**src/rtl/editor_pkg.sv**
```systemverilog
// Shared types and constants for the text editor controller.
// Holds FSM states, control codes and the printable range.
package editor_pkg;

  typedef enum logic [1:0] {
    S_IDLE,
    S_APPLY,
    S_CLEAR
  } state_t;

  localparam logic [6:0] C_BS    = 7'h08;
  localparam logic [6:0] C_FF    = 7'h0C;
  localparam logic [6:0] C_CR    = 7'h0D;
  localparam logic [6:0] C_UP    = 7'h11;
  localparam logic [6:0] C_DN    = 7'h12;
  localparam logic [6:0] C_LF    = 7'h13;
  localparam logic [6:0] C_RT    = 7'h14;
  localparam logic [6:0] C_SPACE = 7'h20;
  localparam logic [6:0] C_PR_LO = 7'h20;
  localparam logic [6:0] C_PR_HI = 7'h7E;

  function automatic logic is_print(logic [6:0] c);
    return (c >= C_PR_LO) && (c <= C_PR_HI);
  endfunction

endpackage

```
**src/rtl/cursor_blink.sv**
```systemverilog
// Cursor blink timer: half-period down-counter and phase flop.
// restart forces a solid cursor; hold parks the timer reloaded.
module cursor_blink
  import editor_pkg::*;
#(
  parameter int BLINK_CYCLES = 3145728
) (
  input  logic i_clk,
  input  logic i_reset,
  input  logic i_restart,
  input  logic i_hold,
  output logic o_on
);

  localparam int CW = $clog2(BLINK_CYCLES);
  localparam logic [CW-1:0] RELOAD = CW'(BLINK_CYCLES - 1);
  localparam logic [CW-1:0] ONE = CW'(1);

  logic [CW-1:0] r_cnt;
  logic          r_on;

  // Count down each cycle, toggling the phase when the count expires
  always_ff @(posedge i_clk or posedge i_reset) begin
    if (i_reset) begin
      r_cnt <= RELOAD;
      r_on  <= 1'b1;
    end else if (i_restart) begin
      r_cnt <= RELOAD;
      r_on  <= 1'b1;
    end else if (i_hold) begin
      r_cnt <= RELOAD;
    end else if (r_cnt == '0) begin
      r_cnt <= RELOAD;
      r_on  <= ~r_on;
    end else begin
      r_cnt <= r_cnt - ONE;
    end
  end

  assign o_on = r_on;

endmodule

```
**src/rtl/text_editor_ctrl.sv**
```systemverilog
// Keyboard-driven text editor: cursor control, cell writes
// and full-screen clear into a character RAM.
module text_editor_ctrl
  import editor_pkg::*;
#(
  parameter int COLS         = 80,
  parameter int ROWS         = 60,
  parameter int COLOR_W      = 6,
  parameter int BLINK_CYCLES = 3145728,
  localparam int X_W         = $clog2(COLS),
  localparam int Y_W         = $clog2(ROWS)
) (
  input  logic               clk,
  input  logic               reset,
  input  logic               key_valid,
  input  logic [6:0]         key_ascii,
  output logic               key_ready,
  input  logic [COLOR_W-1:0] cfg_color,
  output logic               wr_en,
  output logic [X_W-1:0]     wr_x,
  output logic [Y_W-1:0]     wr_y,
  output logic [6:0]         wr_ascii,
  output logic [COLOR_W-1:0] wr_color,
  output logic [X_W-1:0]     cur_x,
  output logic [Y_W-1:0]     cur_y,
  output logic               cur_on,
  output logic               busy
);

  localparam logic [X_W-1:0] XMAX = X_W'(COLS - 1);
  localparam logic [Y_W-1:0] YMAX = Y_W'(ROWS - 1);
  localparam logic [X_W-1:0] XONE = X_W'(1);
  localparam logic [Y_W-1:0] YONE = Y_W'(1);

  state_t             r_state;
  logic [6:0]         r_code;
  logic [COLOR_W-1:0] r_color;
  logic [X_W-1:0]     r_x;
  logic [Y_W-1:0]     r_y;
  logic               r_wen;
  logic [X_W-1:0]     r_wx;
  logic [Y_W-1:0]     r_wy;
  logic [6:0]         r_wa;
  logic [COLOR_W-1:0] r_wc;
  logic               r_busy;
  logic               r_ready;

  logic               w_acc;
  logic [6:0]         w_code;
  logic [X_W-1:0]     w_nx;
  logic [Y_W-1:0]     w_ny;
  logic               w_we;
  logic [X_W-1:0]     w_wx;
  logic [Y_W-1:0]     w_wy;
  logic [6:0]         w_wa;
  logic               w_on;

  assign w_acc  = key_valid & r_ready;
  // Fresh key at acceptance, latched key when applying the move
  assign w_code = (r_state == S_APPLY) ? r_code : key_ascii;

  // Decode a code into the next cursor and the cell write it implies
  always_comb begin
    w_nx = r_x;
    w_ny = r_y;
    w_we = 1'b0;
    w_wa = C_SPACE;
    unique case (1'b1)
      is_print(w_code): begin
        w_we = 1'b1;
        w_wa = w_code;
        if (r_x == XMAX) begin
          w_nx = '0;
          w_ny = (r_y == YMAX) ? '0 : r_y + YONE;
        end else begin
          w_nx = r_x + XONE;
        end
      end
      (w_code == C_BS): begin
        w_we = 1'b1;
        if (r_x != '0) begin
          w_nx = r_x - XONE;
        end else if (r_y != '0) begin
          w_nx = XMAX;
          w_ny = r_y - YONE;
        end
      end
      (w_code == C_CR): begin
        w_nx = '0;
        w_ny = (r_y == YMAX) ? '0 : r_y + YONE;
      end
      (w_code == C_UP): if (r_y != '0) w_ny = r_y - YONE;
      (w_code == C_DN): if (r_y != YMAX) w_ny = r_y + YONE;
      (w_code == C_LF): if (r_x != '0) w_nx = r_x - XONE;
      (w_code == C_RT): if (r_x != XMAX) w_nx = r_x + XONE;
      default: ;
    endcase
  end

  // Backspace writes at the new cell, printables at the old one
  assign w_wx = (w_code == C_BS) ? w_nx : r_x;
  assign w_wy = (w_code == C_BS) ? w_ny : r_y;

  // Control FSM with registered write port, handshake and busy
  always_ff @(posedge clk or posedge reset) begin
    if (reset) begin
      r_state <= S_IDLE;
      r_code  <= '0;
      r_color <= '0;
      r_x     <= '0;
      r_y     <= '0;
      r_wen   <= 1'b0;
      r_wx    <= '0;
      r_wy    <= '0;
      r_wa    <= '0;
      r_wc    <= '0;
      r_busy  <= 1'b0;
      r_ready <= 1'b0;
    end else begin
      unique case (r_state)
        S_IDLE: begin
          r_ready <= 1'b1;
          r_wen   <= 1'b0;
          if (w_acc) begin
            r_state <= S_APPLY;
            r_code  <= key_ascii;
            r_color <= cfg_color;
            r_ready <= 1'b0;
            r_wen   <= w_we;
            r_wx    <= w_wx;
            r_wy    <= w_wy;
            r_wa    <= w_wa;
            r_wc    <= cfg_color;
          end
        end
        S_APPLY: begin
          if (r_code == C_FF) begin
            r_state <= S_CLEAR;
            r_x     <= '0;
            r_y     <= '0;
            r_busy  <= 1'b1;
            r_wen   <= 1'b1;
            r_wx    <= '0;
            r_wy    <= '0;
            r_wa    <= C_SPACE;
            r_wc    <= r_color;
          end else begin
            r_state <= S_IDLE;
            r_x     <= w_nx;
            r_y     <= w_ny;
            r_wen   <= 1'b0;
            r_ready <= 1'b1;
          end
        end
        S_CLEAR: begin
          if (r_wx == XMAX && r_wy == YMAX) begin
            r_state <= S_IDLE;
            r_wen   <= 1'b0;
            r_busy  <= 1'b0;
            r_ready <= 1'b1;
          end else if (r_wx == XMAX) begin
            r_wx <= '0;
            r_wy <= r_wy + YONE;
          end else begin
            r_wx <= r_wx + XONE;
          end
        end
        default: begin
          r_state <= S_IDLE;
          r_wen   <= 1'b0;
          r_busy  <= 1'b0;
        end
      endcase
    end
  end

  cursor_blink #(
    .BLINK_CYCLES(BLINK_CYCLES)
  ) u_blink (
    .i_clk    (clk),
    .i_reset  (reset),
    .i_restart(w_acc),
    .i_hold   (r_busy),
    .o_on     (w_on)
  );

  assign key_ready = r_ready;
  assign wr_en     = r_wen;
  assign wr_x      = r_wx;
  assign wr_y      = r_wy;
  assign wr_ascii  = r_wa;
  assign wr_color  = r_wc;
  assign cur_x     = r_x;
  assign cur_y     = r_y;
  assign cur_on    = w_on & ~r_busy;
  assign busy      = r_busy;

endmodule

```
**config.mk**
```make
export PLATFORM = asap7
export DESIGN_NAME = text_editor_ctrl
export DESIGN_NICKNAME = d
export VERILOG_FILES = /design/src/rtl/editor_pkg.sv /design/src/rtl/cursor_blink.sv /design/src/rtl/text_editor_ctrl.sv
export SDC_FILE = /design/constraint.sdc
export NUM_CORES = 1
export LEC_CHECK = 0
export ABC_AREA = 1
export BUFFER_PORTS_ARGS = -buffer_cell BUFx2_ASAP7_75t_R
export CAP_MARGIN = 40
export CELL_PAD_IN_SITES_DETAIL_PLACEMENT = 1
export CELL_PAD_IN_SITES_GLOBAL_PLACEMENT = 2
export CORE_MARGIN = 1
export CORE_UTILIZATION = 31
export CORNER = BC
export DETAILED_ROUTE_END_ITERATION = 8
export PLACE_DENSITY = 0.77
export SYNTH_ARGS = -nofsm -noshare
export SYNTH_HDL_FRONTEND = slang
export SYNTH_HIERARCHICAL = 1
export SYNTH_MINIMUM_KEEP_SIZE = 0
export SYNTH_SLANG_ARGS = --single-unit
```
**constraint.sdc**
```tcl
# times in ps, capacitances in fF
create_clock -name clk -period 340 [get_ports clk]
set_input_delay 17 -clock clk [delete_from_list [all_inputs] [get_ports clk]]
set_output_delay 17 -clock clk [all_outputs]
set_load 1 [all_outputs]
```
==> results of run 1 <==
how the worst min path moves through the flow:
stage	from	slack, ps	endpoint
after floorplan	cfg_color[0]	20	r_color[0]$_DFFE_PP0P_
after global placement	cfg_color[3]	33	r_color[3]$_DFFE_PP0P_
after detailed placement	cfg_color[2]	33	r_color[2]$_DFFE_PP0P_
after CTS	cfg_color[1]	0.02	r_color[1]$_DFFE_PP0P_
after global routing	cfg_color[5]	0.3	r_color[5]$_DFFE_PP0P_
final	cfg_color[2]	2	r_color[2]$_DFFE_PP0P_
worst register-to-register path: cells and delay by family (launching register included):
| kind | cells | stage delay, ps |
|---|---|---|
| flops | 1 | 61 |
| buf+inv | 2 | 70 |
| compound gates | 3 | 37 |
| simple gates | 6 | 129 |
timing repair:
| action | in CTS | in global routing |
|---|---|---|
| setup buffers | 0 | 0 |
| hold buffers | 23 | 0 |
| hold endpoints to repair | 54 | 0 |
sequential cells by signal, summed over array words and instances, names as in the netlist, 6 cells and up:
name           count
wr_y               6
wr_x               7
u_blink/r_cnt     22
wr_color           6
cur_x              7
r_code             7
cur_y              6
r_color            6
wr_ascii           7
cell usage after synthesis, types with 2 or more instances:
cell type / count / area (µm²)
NAND2x1: 142 / 12.4
NOR2x1: 117 / 10.2
INVx1: 102 / 4.46
DFFASRHQNx1: 80 / 30.3
OAI21x1: 64 / 7.46
AO21x1: 56 / 4.90
NOR3x1: 36 / 5.77
NAND3x1: 31 / 4.97
AOI21x1: 30 / 3.50
AND2x2: 29 / 2.54
AND3x1: 22 / 1.92
NAND2x2: 19 / 2.77
BUFx2: 17 / 1.24
XOR2x2: 12 / 1.92
NOR2x2: 9 / 1.31
BUFx6f: 7 / 1.02
OR4x1: 7 / 0.714
AO32x1: 6 / 0.700
OA21x2: 6 / 0.612
BUFx3: 5 / 0.437
AOI22x1: 4 / 0.583
INVx2: 3 / 0.175
AND4x1: 2 / 0.204
BUFx12f: 2 / 0.525
OR2x2: 2 / 0.175
OR5x1: 2 / 0.233
TIEHIx1: 2 / 0.0875
power groups by stage:
stage | combinational (mW) | clock (mW) | sequential [mW]
2_1_floorplan | 1.14 | 0 | 0.561
3_3_place_gp | 1.27 | 0 | 0.616
3_5_place_dp | 1.28 | 0 | 0.617
4_1_cts | 1.29 | 0.251 | 0.606
5_1_grt | 1.35 | 0.260 | 0.614
6_report | 1.28 | 0.245 | 0.605
final cells by class:
type | count | area (µm²) | share of cell area
clock inverter | 6 | 1.02 | 0.00879
sequential | 80 | 30.3 | 0.261
tie | 80 | 3.50 | 0.0301
timing repair buffer | 96 | 7.68 | 0.0662
multi-input combinational | 598 | 63.4 | 0.546
clock buffer | 10 | 1.09 | 0.00942
tap | 134 | 3.91 | 0.0337
inverter | 107 | 5.18 | 0.0446
per-layer routing:
layer  global-route usage  wire (µm)  part of all wire  up-vias
M4                 0.0163        121             0.053       34
M6                      0          0                 0        0
M7                      0          0                 0        -
M3                  0.141       1120              0.49      228
M1                      -          -                 -     2843
M5                0.00998         26             0.011        0
M2                  0.173       1020              0.45     4068
cells by family (layout without fill, tap and decap cells):
group                     count (synthesis)  count (layout)  synth area share
DFF                                      80              80             0.296
AOI/OAI and AO/OA                       166             166             0.173
and+or+nand+nor                         420             420             0.427
buffers and inverters                   139             219            0.0839
xor gates and xnor gates                 12              12            0.0188
other                                     2              80          0.000855
through the flow:
step                      setup slack, ps  power [mW]  cells  hold slack, ps  instance area [µm²]
after floorplan                      87.8        1.70    897            19.9                  106
after global placement               49.1        1.89   1070            33.3                  112
after detailed placement             44.6        1.90   1072            33.3                  112
after CTS                            39.8        2.15   1111          0.0248                  116
after global routing                 25.8        2.22   1111           0.327                  116
final                                36.0        2.13   1111            2.30                  116
==> results.md, run 1 <==
* Slowest CP cell: DFFASRHQNx1
* Filler cell count at between 1500 and 2000
* Reg-to-reg slack, setup at between 30 and 40 ps
* Synthesized area at 102 µm²
* YS warnings at 33
* GRT Overall Usage at 0.0702
* Die W at 20.2 µm
* Detailed Place HPWL at 1800 µm
* CP Depth at 11
* Worst path max stage delay at 61 ps
* Worst IR drop on VDD at 3.59 mV
* Commonest non-fill, non-tap cell in the layout: NAND2x1
* Remaining Overflow, GRT at 0
* Post-layout minimum cycle time at 304 ps
* Asr flop ratio synth at 1.00
* CP required at 384 ps
* R2R Path Start: r_state[1]$_DFFE_PP0P_
* Worst-Margin Slew at 107 ps
* RSZ-0062 raised after global routing: false
* Cell repeated most along the worst path: NAND2x2
* Clock power frac at 0.115
* CP endpoint: wr_x[1]$_DFFE_PP0P_
* Diodes inserted at 0
* Bufs and invs on worst path at 2
* Post-route ant nets at 0
* CP Max Fanout at 17
* DR WL/cell at 2.06 µm
* Area Overhead vs Synth at 13.4%
* Worst Path Arrival at 348 ps
* Initial DRT Pass Iterations at 4
* Critical Path Source Type: flip-flop
* Crit path cell chain: BUFx3, NAND3x1, NAND2x2, NAND2x2, NOR2x2, NAND2x2, BUFx3, NOR2x1, AO21x1, AOI21x1, OAI21x1
* Most used flip-flop cell after synthesis: DFFASRHQNx1
* Clock Latency Late Sink at 50 ps
* DR iter-0 viols at 155
* Drt drc at 0
* Synthesized flop and latch total at 80
* Unique masters post-synth at 32
* Largest net degree at the start of global routing at 37
* H-tree levels at 3
* Drt total wl at 2290 µm
* Setup_tns at 0 ps
* Combinational Power Share at 0.601
* Setup CP Type: flip-flop to flip-flop
* CTS resizes at 0
* Switching part of the total power at 0.509
* R2r endpoint: wr_x[1]$_DFFE_PP0P_
* Fmax at between 3 and 4 GHz
* Int Pwr at 1.05 mW
* Die ar. at 407 µm²
* Nets@finish at 988
* Total CTS buffers at 9
* DR vias/cell at 6.46
* Sequential power share at 0.284
* Setup Skew at 4.20 ps
* Total number of vias at 7173
* Row count at 67
* CP startpoint: r_state[1]$_DFFE_PP0P_
* Slew Viols, Final at 0
* Crit end category: flip-flop
* Clock buffer depth at 2
* Register area share after synthesis at 0.296
* Rel. slew slack at 0.664
* Max_cap viols at 0
* Core area at 328 µm²
* Leakage power at just over 60 nW
* Global-route wire length before repair at 3670 µm
* Clock Tree Root: BUFx4
* Share of cells above drive strength 1 at 0.201
* Tcrit/Tclk final at 0.894
* Most frequent cells in the layout: NAND2x1, NOR2x1, INVx1, BUFx2
* CTS Sinks at 80
* Syn avg cell area at 0.125 µm²
* Final Setup Violations at 0
* Routability cong. at 0.566
* Reg2Reg Depth at 11
* Psw at 1.08 mW
* Hold path depth at 4
* CTS tree: done
* Starting density of the core at 0.312
* Status: complete, no violations
* Number of global-route vias before repair at 6962
* Final Util at 0.354
* Die Ht at 20.2 µm
* Top Family by Delay on Critical Path: simple AND/OR/NAND/NOR gates
* PD cells at 18300 nW/µm²
* Number of I/O pins at 59
* Cells after synthesis at 819
* Input/output buffers at 58
* Final Hold Fails at 0
* Hold Path Class: input pin to flip-flop
* Clk slew on worst S/H paths at 23 ps
Note: power is estimated with default switching activity, not from simulation.
==> run 2, diff against run 1 <==
--- a/config.mk
+++ b/config.mk
@@ -10,7 +10,7 @@
 export CAP_MARGIN = 40
 export CELL_PAD_IN_SITES_DETAIL_PLACEMENT = 1
 export CELL_PAD_IN_SITES_GLOBAL_PLACEMENT = 2
-export CORE_MARGIN = 1
+export CORE_MARGIN = 3
 export CORE_UTILIZATION = 31
 export CORNER = BC
 export DETAILED_ROUTE_END_ITERATION = 8
==> results.md, run 2 (synthesized netlist as in run 1, its figures left out) <==
* Worst IR drop on VDD at 3.19 mV
* DR vias/cell at 6.53
* Status: complete, no violations
* Area Overhead vs Synth at 14.0%
* Routability cong. at 0.565
* H-tree levels at 3
* Remaining Overflow, GRT at 0
* Worst Path Arrival at 354 ps
* Clock Latency Late Sink at 51 ps
* Share of cells above drive strength 1 at 0.207
* Crit end category: flip-flop
* Number of I/O pins at 59
* Rel. slew slack at 0.613
* Drt total wl at 2480 µm
* Clk slew on worst S/H paths at about 23 ps
* Detailed Place HPWL at 1930 µm
* Area of the multi-input gates at 63.4 µm²
* Global-route wire length before repair at 3820 µm
* Hold Path Class: input pin to flip-flop
* CP Max Fanout at 20
* Final Hold Fails at 0
* CTS tree: done
* Initial DRT Pass Iterations at 4
* Leakage power at 61.3 nW
* Post-layout minimum cycle time at between 300 and 400 ps
* Max FFs per register at 22
* Storage element area at 30.3 µm²
* DR iter-0 viols at 135
* Row count at 66
* Largest Register: u_blink/r_cnt
* Most frequent cells in the layout: NAND2x1, NOR2x1, INVx1, BUFx2
* Post-route ant nets at 0
* Crit path cell chain: INVx4, NOR3x1, NOR2x2, NAND2x2, NOR2x2, NAND2x2, NAND3x1, NOR2x1, AOI21x1, OAI21x1
* Critical Path Source Type: flip-flop
* Starting density of the core at 0.317
* Fmax at 3.24 GHz
* Core area at 323 µm²
* Bufs and invs on worst path at 1
* Nets@finish at 996
* Total CTS buffers at 9
* Final Util at 0.361
* Slew Viols, Final at 0
* Die W at around 24 µm
* Drt drc at 0
* Total number of vias at 7299
* Commonest non-fill, non-tap cell in the layout: NAND2x1
* Worst slack, placed at 36.0 ps
* Input/output buffers at just under 60
* Final Setup Violations at 0
* Diodes inserted at 0
* CTS resizes at 0
* Max_cap viols at 0
* Setup CP Type: flip-flop to flip-flop
* Post-route setup slack at approximately 31 ps
* Setup Skew at 4.39 ps
* Filler cell count at 2021
* Worst-Margin Slew at around 120 ps
* CP required at a little under 400 ps
* RSZ-0062 raised after global routing: false
* Hold WS at between 2 and 3 ps
* GRT Overall Usage at 0.0509
* Tcrit/Tclk final at 0.908
* Clock Tree Root: BUFx4
* PD cells at 18500 nW/µm²
* Die Ht at roughly 24 µm
* Number of global-route vias before repair at approximately 6900
* Clock buffer depth at 2
* Largest net degree at the start of global routing at 31
* Die ar. at between 500 and 600 µm²
* Slowest CP cell: DFFASRHQNx1
* Worst path max stage delay at 73 ps
* CTS Sinks at 80
* Setup_tns at 0 ps
* DR WL/cell at 2.22 µm
* Top Family by Delay on Critical Path: simple AND/OR/NAND/NOR gates
==> run 2: worst paths after layout <==
check                                            start                     endpoint  slack (ps)  cells after the start
min reg2reg                u_blink/r_cnt[21]$_DFF_PP1_  u_blink/r_cnt[21]$_DFF_PP1_          39                      1
min                                       cfg_color[0]      wr_color[0]$_DFFE_PP0P_           3                      4
min in group asynchronous                        reset             busy$_DFFE_PP0P_          14                      4
max                             r_state[1]$_DFFE_PP0P_         cur_x[4]$_DFFE_PP0P_          31                     10
max reg2reg                     r_state[1]$_DFFE_PP0P_         cur_x[4]$_DFFE_PP0P_          31                     10
max in group asynchronous                        reset   u_blink/r_cnt[7]$_DFF_PP1_         253                      6
==> run 2: where the power goes <==
part	total, mW	switching [mW]	internal [mW]	leakage, nW
Sequential	0.607	0.133	0.473	9.25
Clock	0.246	0.154	0.0914	1.32
Combinational	1.30	0.809	0.495	50.7
==> run 2: final cells by class <==
class / instances / area share
Timing Repair Buffer: 104 / 0.0714
Inverter: 107 / 0.0444
Sequential cell: 80 / 0.260
Multi-Input combinational cell: 598 / 0.543
Tie cell: 80 / 0.0300
Tap cell: 132 / 0.0330
Clock buffer: 10 / 0.00937
Clock inverter: 6 / 0.00887
==> run 2: through the flow <==
stage               power [mW]  instances  area [µm²]
CTS                       2.18       1114         116
detailed placement        1.92       1070         112
global route              2.26       1117         117
global placement          1.91       1068         112
finish                    2.16       1117         117
floorplan                 1.70        897         106
==> run 2: repair_timing <==
action | CTS | global route
hold endpoints to repair | 63 | 4
setup buffers | 0 | 0
hold buffers | 28 | 3
==> run 2: routing by layer <==
layer	routed length, µm	vias up	GRT usage	part of all wire
M7	0	-	0	0
M4	160	36	0.0179	0.065
M1	-	2859	-	-
M2	1080	4205	0.119	0.44
M5	48	0	0.00952	0.019
M6	0	0	0	0
M3	1190	199	0.0995	0.48
==> run 2: worst register-to-register path, stage delays in order (launching register included) <==
cell and delay [ps]:
DFFASRHQNx1 73, INVx4 30, NOR3x1 21, NOR2x2 21, NAND2x2 18, NOR2x2 14, NAND2x2 26, NAND3x1 57
NOR2x1 23, AOI21x1 13, OAI21x1 8
==> run 3, diff against run 2 <==
--- a/config.mk
+++ b/config.mk
@@ -10,11 +10,12 @@
 export CAP_MARGIN = 40
 export CELL_PAD_IN_SITES_DETAIL_PLACEMENT = 1
 export CELL_PAD_IN_SITES_GLOBAL_PLACEMENT = 2
+export CORE_ASPECT_RATIO = 1.25
 export CORE_MARGIN = 3
 export CORE_UTILIZATION = 31
 export CORNER = BC
 export DETAILED_ROUTE_END_ITERATION = 8
-export PLACE_DENSITY = 0.77
+export PLACE_DENSITY = 0.79
 export SYNTH_ARGS = -nofsm -noshare
 export SYNTH_HDL_FRONTEND = slang
 export SYNTH_HIERARCHICAL = 1
==> constraint.sdc (replaced) <==
# times in ps, capacitances in fF
create_clock -name clk -period 260 [get_ports clk]
set_input_delay 13 -clock clk [delete_from_list [all_inputs] [get_ports clk]]
set_output_delay 13 -clock clk [all_outputs]
set_load 1 [all_outputs]
==> results.md, run 3 (synthesized netlist as in run 1, its figures left out) <==
* Status: complete, no violations
* Die ar. at 586 µm²
* Setup Skew at 5.00 ps
* Post-layout minimum cycle time at 255 ps
* Number of I/O pins at between 50 and 60
* Remaining Overflow, GRT at 0
* Initial DRT Pass Iterations at 4
* Max FFs per register at 22
* Die Ht at 26.3 µm
* Input/output buffers at a little under 60
* CP Max Fanout at 14
* Rel. slew slack at 0.622
* Die W at 22.3 µm
* CP required at a little under 300 ps
* Most frequent cells in the layout: NAND2x1, NOR2x1, INVx1, BUFx2
* Post-route setup slack at 5.36 ps
* Fmax at 3.93 GHz
* Filler cell count at 2087
* Critical Path Source Type: flip-flop
* Worst IR drop on VDD at 5.17 mV
* Tcrit/Tclk final at 0.979
* PD cells at 24000 nW/µm²
* Area Overhead vs Synth at 18.9%
* Tot Pwr at a little under 3 mW
* Max_cap viols at 0
* Slew Viols, Final at 0
* Largest Register: u_blink/r_cnt
* Row count at between 70 and 80
* CTS Sinks at 80
* Largest net degree at the start of global routing at 31
* Drt drc at 0
* Area of the multi-input gates at 63.8 µm²
* Storage element area at a little over 30 µm²
* Diodes inserted at 0
* DR iter-0 viols at roughly 110
* Total CTS buffers at 9
* Final Hold Fails at 0
* RSZ-0062 raised after global routing: true
* Worst Path Arrival at 291 ps
* Commonest non-fill, non-tap cell in the layout: NAND2x1
* Share of cells above drive strength 1 at 0.252
* CTS tree: done
* DR WL/cell at 2.13 µm
* Detailed Place HPWL at 2010 µm
* Global-route wire length before repair at 3920 µm
* Clk slew on worst S/H paths at 19 ps
* Nets@finish at about 1100
* Total number of vias at 7486
* Crit end category: flip-flop
* Routability cong. at approximately 0.55
* Clock Tree Root: BUFx4
* Setup_tns at 0 ps
* Leakage power at 67.3 nW
* Clock buffer depth at 2
* Clock Latency Late Sink at ~52 ps
* GRT Overall Usage at 0.0521
* Setup CP Type: flip-flop to flip-flop
* Final Setup Violations at 0
* Hold Path Class: input pin to flip-flop
* Core area at 324 µm²
* Hold WS at 7.66 ps
* Post-route ant nets at 0
* H-tree levels at 3
* Starting density of the core at 0.316
* DR vias/cell at 6.31
* Worst-Margin Slew at 121 ps
* Worst slack, placed at -4.09 ps
* Drt total wl at 2530 µm
* Number of global-route vias before repair at between 7000 and 8000
[run 3: where the power goes]
group	leakage (nW)	switching [mW]	internal (mW)	total, mW
Clock	1.08	0.186	0.0979	0.284
Sequential	9.25	0.127	0.619	0.746
Combinational	57.0	1.14	0.750	1.89
Total	67.3	1.45	1.47	2.92
[run 3: worst max-delay path, cell delays in order, from the launching register on]
cell and delay (ps):
DFFASRHQNx1 44, BUFx10 24, CKINVDCx16 12, NAND3x1 11
NAND2x2 14, BUFx3 19, NOR2x1 11, NAND2x1 10
OAI21x1 16, NAND2x2 27, INVx1 11, NAND2x1 12
OAI21x1 9, OAI21x1 11
[run 3: metrics by stage]
stage | std cells | area (µm²) | utilization
after floorplan | 897 | 106 | -
after global placement | 1117 | 115 | 0.356
after detailed placement | 1117 | 115 | 0.356
after CTS | 1174 | 121 | 0.372
after global routing | 1186 | 122 | 0.376
final | 1186 | 122 | 0.376
[run 3: routing by layer]
layer	GRT usage	routed length, µm	up-vias
M7	0	0	-
M6	0	0	0
M5	0.0134	61	0
M4	0.0150	144	47
M3	0.116	1350	221
M2	0.106	971	4254
M1	-	-	2964
[run 3: cell type report]
class / instances / share of cell area
inverters: 107 / 0.0429
clock inverters: 6 / 0.00431
tie cells: 80 / 0.0288
clock buffers: 9 / 0.00755
repair buffers: 158 / 0.107
well taps: 148 / 0.0355
multi-input cells: 598 / 0.524
flip-flops and latches: 80 / 0.249
[run 3: path summary, 6_finish.rpt]
check,startpoint,to,slack [ps],cells after the start
setup reg to reg,r_state[0]$_DFFE_PP0P_,cur_x[2]$_DFFE_PP0P_,5,13
setup / recovery,r_state[0]$_DFFE_PP0P_,cur_x[2]$_DFFE_PP0P_,5,13
max in group asynchronous,reset,u_blink/r_cnt[14]$_DFF_PP1_,174,5
hold / removal,key_ascii[6],wr_ascii[5]$_DFFE_PP0P_,8,6
min in group asynchronous,reset,busy$_DFFE_PP0P_,14,5
hold reg to reg,u_blink/r_cnt[19]$_DFF_PP1_,u_blink/r_cnt[19]$_DFF_PP1_,39,1
[run 3: repair_timing]
action                     in CTS  in global routing
setup endpoints to repair      14                 20
pin swaps                       2                  6
setup buffers                   6                 11
gates cloned                    0                  0
hold endpoints to repair       65                  1
hold buffers                   36                  1
gates resized for setup         6                  3
